<file path="config.mk">
export PLATFORM = asap7
export DESIGN_NAME = mem_bus_arbiter
export DESIGN_NICKNAME = d
export VERILOG_FILES = /design/src/rtl/sys_defs.sv /design/src/rtl/arb_owner_table.sv /design/src/rtl/mem_bus_arbiter.sv
export SDC_FILE = /design/constraint.sdc
export NUM_CORES = 1
export LEC_CHECK = 0
export ABC_CLOCK_PERIOD_IN_PS = 480
export BUFFER_PORTS_ARGS = -buffer_cell BUFx2_ASAP7_75t_R
export CELL_PAD_IN_SITES_DETAIL_PLACEMENT = 2
export CELL_PAD_IN_SITES_GLOBAL_PLACEMENT = 2
export CORE_AREA = 1 1 18.6 18.8
export CORNER = BC
export CTS_CLUSTER_DIAMETER = 20
export CTS_CLUSTER_SIZE = 24
export DETAILED_ROUTE_END_ITERATION = 8
export DIE_AREA = 0 0 19.6 19.8
export GPL_ROUTABILITY_DRIVEN = 0
export PLACE_DENSITY_LB_ADDON = 0.08
export SLEW_MARGIN = 20
export SYNTH_ARGS = -nofsm -noshare
export SYNTH_HDL_FRONTEND = slang
export SYNTH_HIERARCHICAL = 1
export SYNTH_MINIMUM_KEEP_SIZE = 0
export SYNTH_SLANG_ARGS = --single-unit
</file>
<file path="constraint.sdc">
# times in ps, capacitances in fF
create_clock -name clock -period 480 [get_ports clock]
set_input_delay 24 -clock clock [delete_from_list [all_inputs] [get_ports clock]]
set_output_delay 24 -clock clock [all_outputs]
set_load 1 [all_outputs]
</file>
<file path="src/rtl/sys_defs.sv">
// Shared bus encodings, requester identities and tag sizing for the memory
// bus arbiter and its owner table.
package sys_defs;

  localparam int TAG_W    = 4;
  localparam int NUM_TAGS = 1 << TAG_W;
  localparam int CNT_W    = TAG_W + 1;

  typedef enum logic [1:0] {
    BUS_NONE  = 2'd0,
    BUS_LOAD  = 2'd1,
    BUS_STORE = 2'd2
  } bus_command_t;

  typedef enum logic [1:0] {
    OWNER_D = 2'd0,
    OWNER_I = 2'd1,
    OWNER_P = 2'd2
  } owner_t;

  typedef enum logic [1:0] {
    GNT_NONE = 2'd0,
    GNT_D    = 2'd1,
    GNT_I    = 2'd2,
    GNT_P    = 2'd3
  } grant_t;

endpackage

</file>
<file path="src/rtl/arb_owner_table.sv">
// Tracks which requester owns each outstanding memory tag, counts the
// outstanding tags and decodes completions into per-requester strobes.
module arb_owner_table
  import sys_defs::*;
(
  input  logic             clock,
  input  logic             reset,
  input  logic             alloc_en,
  input  logic [TAG_W-1:0] alloc_tag,
  input  owner_t           alloc_owner,
  input  logic [TAG_W-1:0] cpl_tag,
  output logic             d_done,
  output logic             i_done,
  output logic             p_done,
  output logic [CNT_W-1:0] inflight
);

  logic [NUM_TAGS-1:0] valid;
  owner_t              owner [NUM_TAGS];
  logic                cpl_hit;
  logic                alloc_new;

  assign cpl_hit = (cpl_tag != '0) && valid[cpl_tag];

  // Re-allocating a tag that is retiring this same cycle still adds one entry,
  // which cancels the retirement in the count.
  assign alloc_new = alloc_en &&
                     (!valid[alloc_tag] || (cpl_hit && (cpl_tag == alloc_tag)));

  always_comb begin
    d_done = 1'b0;
    i_done = 1'b0;
    p_done = 1'b0;
    if (cpl_hit) begin
      case (owner[cpl_tag])
        OWNER_D: d_done = 1'b1;
        OWNER_I: i_done = 1'b1;
        OWNER_P: p_done = 1'b1;
        default: ;
      endcase
    end
  end

  always_ff @(posedge clock or negedge reset) begin
    if (!reset) begin
      valid    <= '0;
      inflight <= '0;
      for (int k = 0; k < NUM_TAGS; k++) owner[k] <= OWNER_D;
    end else begin
      if (cpl_hit) valid[cpl_tag] <= 1'b0;
      // Allocation is written after the clear so it wins on a shared tag.
      if (alloc_en) begin
        valid[alloc_tag] <= 1'b1;
        owner[alloc_tag] <= alloc_owner;
      end
      case ({alloc_new, cpl_hit})
        2'b10:   inflight <= inflight + CNT_W'(1);
        2'b01:   inflight <= inflight - CNT_W'(1);
        default: ;
      endcase
    end
  end

endmodule

</file>
<file path="src/rtl/mem_bus_arbiter.sv">
// Fixed-priority memory bus arbiter (dcache > icache > prefetch) with icache
// anti-starvation and tag-based completion routing.
module mem_bus_arbiter
  import sys_defs::*;
#(
  parameter int XLEN         = 32,
  parameter int STARVE_LIMIT = 4
) (
  input  logic             clock,
  input  logic             reset,
  input  logic [1:0]       d_command,
  input  logic [XLEN-1:0]  d_addr,
  input  logic [63:0]      d_data,
  input  logic [1:0]       i_command,
  input  logic [XLEN-1:0]  i_addr,
  input  logic [1:0]       p_command,
  input  logic [XLEN-1:0]  p_addr,
  input  logic [3:0]       mem2proc_response,
  input  logic [3:0]       mem2proc_tag,
  input  logic [63:0]      mem2proc_data,
  output logic [1:0]       proc2mem_command,
  output logic [XLEN-1:0]  proc2mem_addr,
  output logic [63:0]      proc2mem_data,
  output logic [3:0]       d_response,
  output logic [3:0]       i_response,
  output logic [3:0]       p_response,
  output logic             give_way,
  output logic             d_done,
  output logic             i_done,
  output logic             p_done,
  output logic [3:0]       done_tag,
  output logic [63:0]      done_data,
  output logic [4:0]       inflight
);

  localparam int SC_W = $clog2(STARVE_LIMIT + 1);

  logic [SC_W-1:0] starve;
  logic            full, starved;
  logic            d_load, d_store, i_load, p_load;
  logic            d_ok, i_ok, p_ok;
  grant_t          grant;
  logic            alloc_en;
  owner_t          alloc_owner;

  assign full    = (inflight == CNT_W'(NUM_TAGS - 1));
  assign starved = (starve >= SC_W'(STARVE_LIMIT));
  assign d_load  = (d_command == BUS_LOAD);
  assign d_store = (d_command == BUS_STORE);
  assign i_load  = (i_command == BUS_LOAD);
  assign p_load  = (p_command == BUS_LOAD);

  // Loads need a free tag; stores never take one and pass even when full.
  assign d_ok = reset && (d_store || (d_load && !full));
  assign i_ok = reset && i_load && !full;
  assign p_ok = reset && p_load && !full;

  always_comb begin
    grant = GNT_NONE;
    if (starved && i_ok) grant = GNT_I;
    else if (d_ok)       grant = GNT_D;
    else if (i_ok)       grant = GNT_I;
    else if (p_ok)       grant = GNT_P;
  end

  always_comb begin
    proc2mem_command = BUS_NONE;
    proc2mem_addr    = '0;
    d_response       = '0;
    i_response       = '0;
    p_response       = '0;
    alloc_owner      = OWNER_D;
    alloc_en         = 1'b0;
    case (grant)
      GNT_D: begin
        proc2mem_command = d_command;
        proc2mem_addr    = d_addr;
        d_response       = mem2proc_response;
        alloc_en         = d_load;
      end
      GNT_I: begin
        proc2mem_command = BUS_LOAD;
        proc2mem_addr    = i_addr;
        i_response       = mem2proc_response;
        alloc_owner      = OWNER_I;
        alloc_en         = 1'b1;
      end
      GNT_P: begin
        proc2mem_command = BUS_LOAD;
        proc2mem_addr    = p_addr;
        p_response       = mem2proc_response;
        alloc_owner      = OWNER_P;
        alloc_en         = 1'b1;
      end
      default: ;
    endcase
    if (mem2proc_response == '0) alloc_en = 1'b0;
  end

  assign proc2mem_data = d_data;
  assign give_way      = reset && p_load && (grant != GNT_P);
  assign done_tag      = mem2proc_tag;
  assign done_data     = mem2proc_data;

  // Any icache request that dcache beats counts as a loss, including stores
  // granted while icache loads are blocked by a full tag table.
  always_ff @(posedge clock or negedge reset) begin
    if (!reset) begin
      starve <= '0;
    end else if (!i_load || (grant == GNT_I)) begin
      starve <= '0;
    end else if ((grant == GNT_D) && (starve < SC_W'(STARVE_LIMIT))) begin
      starve <= starve + SC_W'(1);
    end
  end

  arb_owner_table u_owner_table (
    .clock       (clock),
    .reset       (reset),
    .alloc_en    (alloc_en),
    .alloc_tag   (mem2proc_response),
    .alloc_owner (alloc_owner),
    .cpl_tag     (mem2proc_tag),
    .d_done      (d_done),
    .i_done      (i_done),
    .p_done      (p_done),
    .inflight    (inflight)
  );

endmodule

</file>
# After elaboration in Yosys (flattened, before gate mapping)
# Index checks and enable logic that the tools add are counted.
# totals
ff_bits	56
wordCells	114
output_inout_bits	187
inputBits	240
# op_classes
n_eq_ne	14
n_lt_le_gt_ge	9
mux	37
addsub	3
reduce_logical	27
bitwise_logic	5
# ops
cell	n
32-bit case mux with 3 select lines	1
32-bit bitwise mux	1
16-bit two-way mux	2
16-bit bitwise AND	1
16-bit inverter	1
16-bit bitwise OR	1
1-bit logical AND	15
2-bit two-way mux	7
2-bit by 1-bit == test with 1-bit output, second input constant	6
4-bit two-way mux	3
1-bit two-way mux	11
2-bit == test, second input constant	5
5-bit greater-or-equal comparator, second input constant	2
4-bit by 5-bit less-than comparator with 1-bit output, second input constant	2
4-bit inverter with 5-bit output	2
5-bit case mux with 2 select lines	1
1-bit binary-select mux with 4-bit select	2
2-bit binary-select mux with 4-bit select	1
1-bit demux with 4-bit select	2
2-bit demux with 4-bit select	1
4-bit by 1-bit greater-or-equal comparator with 1-bit output, second input constant	2
2-bit case mux with 2 select lines	2
3-bit two-way mux	2
5-bit by 1-bit adder with 5-bit output, second input constant	1
other kinds (16)	21

# Depth between registers and ports, before layout
# depth
ltp_word	14
depth_mapped	16
mapped_depth_nobuf	16

# Hierarchy
# Netlist, hierarchy kept.
# by_module_without_submodules
mod	seq_area_each_um2	cells_per_inst	area_each_um2	n_inst
arb_owner_table	20.091	338	46.714	1
mem_bus_arbiter	1.137	234	23.066	1

# Worst setup path before layout
# OpenSTA, ideal clock, no wires.
# synth_path
path_type	reg-to-reg
startpoint	reg u_owner_table.inflight[2]
endpoint	reg u_owner_table.inflight[3]
setup_time_ps	14.7
arrival_ps	387.9
slack_ps	77.5
required_time_ps	465.3
path_buffers	0
path_stages_with_launch	17
period_less_slack_ps	402.5
path_cell_list	DFFASRHQNx1 -> INVx1 -> NAND2x1 -> OR4x2 -> AND5x2 -> AO21x1 -> OA211x2 -> INVx1 -> AOI21x1 -> AOI211x1 -> FAx1 -> INVx1 -> FAx1 -> INVx1 -> AND4x1 -> AO21x1 -> XNOR2x2
# synth_between
elab_chain_len	14
word_cells_on_any_way	25
cone_classes	add/sub: 2; eq/ne: 6; mux: 7; reduce/logical: 10
# synth_rtl
item	line_no	rtl
start: declaration	arb_owner_table.sv:15	output logic [CNT_W-1:0] inflight
start signal: assignment	arb_owner_table.sv:57	2'b10: inflight <= inflight + CNT_W'(1);
start signal: assignment	arb_owner_table.sv:58	2'b01: inflight <= inflight - CNT_W'(1);
5-bit by 4-bit == test with 1-bit output *	mem_bus_arbiter.sv:46	assign full = (inflight == CNT_W'(NUM_TAGS - 1));
1-bit logical NOT *	mem_bus_arbiter.sv:54, mem_bus_arbiter.sv:55, mem_bus_arbiter.sv:56	
1-bit logical AND (on tied branches)	mem_bus_arbiter.sv:56, mem_bus_arbiter.sv:54	
2-bit two-way mux / 1-bit logical OR (equally long branches)	mem_bus_arbiter.sv:63, mem_bus_arbiter.sv:54	
2-bit two-way mux / 1-bit logical AND (equally long branches)	mem_bus_arbiter.sv:62, mem_bus_arbiter.sv:54	
2-bit two-way mux	mem_bus_arbiter.sv:61	else if (d_ok) grant = GNT_D;
2-bit two-way mux *	mem_bus_arbiter.sv:60	if (starved && i_ok) grant = GNT_I;
2-bit == test	mem_bus_arbiter.sv:74	case (grant)
2-bit OR reduction (no source line)	n/a	
1-bit case mux with 2 select lines *	mem_bus_arbiter.sv:74	
1-bit two-way mux *	mem_bus_arbiter.sv:97	if (mem2proc_response == '0) alloc_en = 1'b0;
via alloc_en	mem_bus_arbiter.sv:43	logic alloc_en;
1-bit logical AND *	arb_owner_table.sv:27	assign alloc_new = alloc_en &&
2-bit by 1-bit == test with 1-bit output / 2-bit == test (equally long branches)	arb_owner_table.sv:56	case ({alloc_new, cpl_hit})
5-bit case mux with 2 select lines / 2-bit nonzero test (equally long branches)	n/a	
# Mark *: on every way through the listed nets, which the timed path passes. The rest lies on a longest branch.
# A chain may end at the register's enable or synchronous reset.

# Worst setup path in the final report
# Same ends and word-level chain as after synthesis.

==> out/metrics.cfg <==
[floorplanning]
initial_core_util_pct=22.7
die_height_um=19.8
cell_rows=65
ioPinCount=427
die-area_um2=388
placeableCoreArea_um2=308
die_width_um=19.6

[route]
detail_route.wl_per_cell_um=2.99
dr_wl_m3_um=1070
drtIter0Drc=120
detailroute.via_count=5613
dr.pass1.iters=4
post-route-drc-count=0
antenna_violating_nets_post_route=0
detail_route.vias_per_cell=7.18
m4WireLength_um=290
m2Wirelength_um=830
wirelength_um=2340

[hold_path]
hp-class=in2reg

[synthesis]
postSynthRegisterBits=56
yosysSeqAreaShare_pct=30.4
synth_warn=33
synth.distinct_cells=39
synth.avg_cell_area_um2=0.122
synth_cells=572
synth_area_um2=69.8

[pwr]
intPower_mw=0.405
power_per_cell_area_nw_per_um2=8330
sequentialPowerShare_pct=40.9
share_clk_of_total_power_pct=15.0
combPwrFrac_pct=44.1
total_power_mw=0.643
total_switching_power_mw=0.238
power_leakage_nw=40.1
sw_frac_of_total_pct=37.1
peakVddDrop_uv=1580

[clock_network]
cts-root-to-sink-buffers=2
cts-buffers-inserted=5
clock_tree_from_tritoncts=built
htree_num_levels=2
clkSlewWorstSetupHoldPaths_ps=24
clock_tree.root_cell=BUFx4_ASAP7_75t_R
cts.sinks=56
clock_latency_of_the_later_clocked_register_in_the_worst_skew_pair_ps=48
post_cts_setup_repair_buffer_count=0

[setup_path]
critical_path_buf_inv_count=4
crit_path_frequent_cell=INVx1_ASAP7_75t_R
slowest_stage=DFFASRHQNx1_ASAP7_75t_R
critical_path_class=reg2reg
cp.required_ps=516
cpLargestDelayFamily=compound AO/OA/AOI/OAI gates
arrival_ps=469
timing.critical_path.fanout_max=7
path_cells=INVx1, NAND2x1, OR4x2, AND5x2, AO21x1, OA211x2, INVx1, AOI21x1, AOI211x1, FAx1, INVx1, FAx1, INVx1, AND4x1, AO21x1, XNOR2x2
critPathCaptureType=flop
crit_path_max_incr_delay_ps=52
timing.critical_path.from_type=flop

[global_route]
first_pass_grt_wire_length_um=3400
grt_start_max_net_pins=52
grt_usage_pct=7.21
grt_pass1_vias=5598
grt_overflow_total=0

[run]
number_of_max_capacitance_violations_reported=0

[placement]
io_buffers=170
hpwl_um=1840
placed_cells_incl_taps=772

[timing]
period_needed_ps=433
timing_max_transition_violations_final=0
timing.clock.skew_ps=4.34
worst_pin_slew_ps=130
finalCritPeriodShare_pct=90.1
final_hold_viol_count=0
maxClockFrequency_mhz=2310
setup_repair_after_global_routing_missed_its_margin=no
max_slew_margin_pct=59.3
setup_viol=0
finalSetupTns_ps=0

[layout]
multi_input_area_um2=34.2
antenna_cells_inserted=0
areaGrowthSynthToFinish_pct=10.6
nNetsFinal=893
final.fill_count=1641
stdcell_count=782
regArea_um2=21.2
layout-drive-gt1-share_pct=48.3

[status]
run_status=complete, no violations

## power by group through the flow
| stage | combinational [mW] | clock [mW] | sequential, mW |
|---|---|---|---|
| 2_1_floorplan | 0.245 | 0 | 0.263 |
| 5_1_grt | 0.299 | 0.104 | 0.267 |
| 3_3_place_gp | 0.284 | 0 | 0.268 |
| 4_1_cts | 0.287 | 0.101 | 0.264 |
| 3_5_place_dp | 0.285 | 0 | 0.268 |
| 6_report | 0.283 | 0.0962 | 0.263 |
## stage by stage
stage | hold WS, ps | utilization, % | instance area [µm²] | worst slack (ps)
after floorplan | 7.10 | - | 72.1 | 77.5
after global placement | 31.4 | 24.8 | 76.2 | 52.1
after detailed placement | 31.3 | 24.8 | 76.2 | 48.9
after CTS | 2.76 | 25.1 | 77.2 | 46.7
after global routing | 1.75 | 25.1 | 77.2 | 30.7
final | 5.90 | 25.1 | 77.2 | 47.4
## state kept, by name, indices dropped and copies added (netlist names)
| name | flops |
|---|---|
| starve | 3 |
| u_owner_table/inflight | 5 |
| u_owner_table/valid | 16 |
| u_owner_table/owner | 32 |
## repair_timing
action                                 CTS  global route
gates resized for setup                  0             0
endpoints found under the hold margin    5             0
hold buffers                             2             0
## metal layers
metal	global-route usage [%]	vias up	share of wire (%)
M7	0	-	0
M6	0.553	0	0.51
M5	2.61	56	5.6
M4	4.61	250	12
M3	14.4	303	46
M2	13.4	3053	35
M1	-	1951	-
## worst register-to-register path: stages, from the launching register on
cell and delay, ps:
DFFASRHQNx1_ASAP7_75t_R 52, INVx1_ASAP7_75t_R 22, NAND2x1_ASAP7_75t_R 9, OR4x2_ASAP7_75t_R 41
AND5x2_ASAP7_75t_R 33, AO21x1_ASAP7_75t_R 20, OA211x2_ASAP7_75t_R 34, INVx1_ASAP7_75t_R 18
AOI21x1_ASAP7_75t_R 15, AOI211x1_ASAP7_75t_R 41, FAx1_ASAP7_75t_R 36, INVx1_ASAP7_75t_R 17
FAx1_ASAP7_75t_R 19, INVx1_ASAP7_75t_R 11, AND4x1_ASAP7_75t_R 21, AO21x1_ASAP7_75t_R 13
XNOR2x2_ASAP7_75t_R 21
## cell families after synthesis
| kind of cell | Yosys count | share of synthesized area [%] |
|---|---|---|
| XOR/XNOR | 9 | 2.09 |
| adder cells (fa/ha/maj) | 2 | 0.585 |
| buffers and inverters | 200 | 20.5 |
| other | 2 | 0.125 |
| flip-flops | 56 | 30.4 |
| AO/OA/AOI/OAI | 137 | 24.2 |
| AND/OR/NAND/NOR | 166 | 22.1 |
## cells in the mapped netlist, drive strengths merged
library cell	number	share of area (%)
NOR3	1	0.42
OA22	2	0.42
OAI21	4	0.67
AND2	27	3.4
OR4	8	1.2
AND5	4	0.92
OAI22	6	1.3
AO222	32	8.0
INV	43	2.8
FA	2	0.59
AND4	6	0.88
AO22	1	0.19
AOI211	1	0.25
AO32	1	0.17
OA211	25	4.2
OA21	22	3.2
OR3	7	0.88
AO21	35	4.4
XNOR2	8	1.9
AOI21	6	1.0
DFFASRHQN	56	30
BUF	157	18
NAND2	66	8.4
NAND3	2	0.46
TIEHI	2	0.13
AND3	16	2.0
XOR2	1	0.23
OR2	8	1.0
NOR2	21	2.6
OA33	2	0.42
## cell type report
class / instances / share of cell area [%]
Clock inverter: 2 / 0.246
Sequential cell: 56 / 27.5
Clock buffer: 6 / 0.756
Timing Repair Buffer: 175 / 16.6
Tap cell: 130 / 4.91
Multi-Input combinational cell: 314 / 44.3
Tie cell: 56 / 3.17
Inverter: 43 / 2.51
## path summary, 6_finish.rpt
kind / to / start / cells after the start / slack (ps)
max: u_owner_table/inflight[3] / u_owner_table/inflight[2] / 16 / 47
min: starve[0] / i_command[0] / 3 / 6
max reg2reg: u_owner_table/inflight[3] / u_owner_table/inflight[2] / 16 / 47
min reg2reg: u_owner_table/valid[0] / u_owner_table/valid[0] / 1 / 38
max in group asynchronous: u_owner_table/valid[8] / reset / 3 / 415
min in group asynchronous: u_owner_table/inflight[2] / reset / 3 / 9
## placed cells by master, fill, tap and decap left out, types with 8 or more instances in the layout
master / instances
TIEHIx1_ASAP7_75t_R: 56
OA211x2_ASAP7_75t_R: 25
NAND2x1_ASAP7_75t_R: 65
OA21x2_ASAP7_75t_R: 22
NOR2x1_ASAP7_75t_R: 21
DFFASRHQNx1_ASAP7_75t_R: 56
AND3x1_ASAP7_75t_R: 16
AO21x1_ASAP7_75t_R: 35
INVx1_ASAP7_75t_R: 41
OR2x2_ASAP7_75t_R: 8
BUFx2_ASAP7_75t_R: 173
AND2x2_ASAP7_75t_R: 27
AO222x2_ASAP7_75t_R: 32
Note: power is estimated with default switching activity, not from simulation.
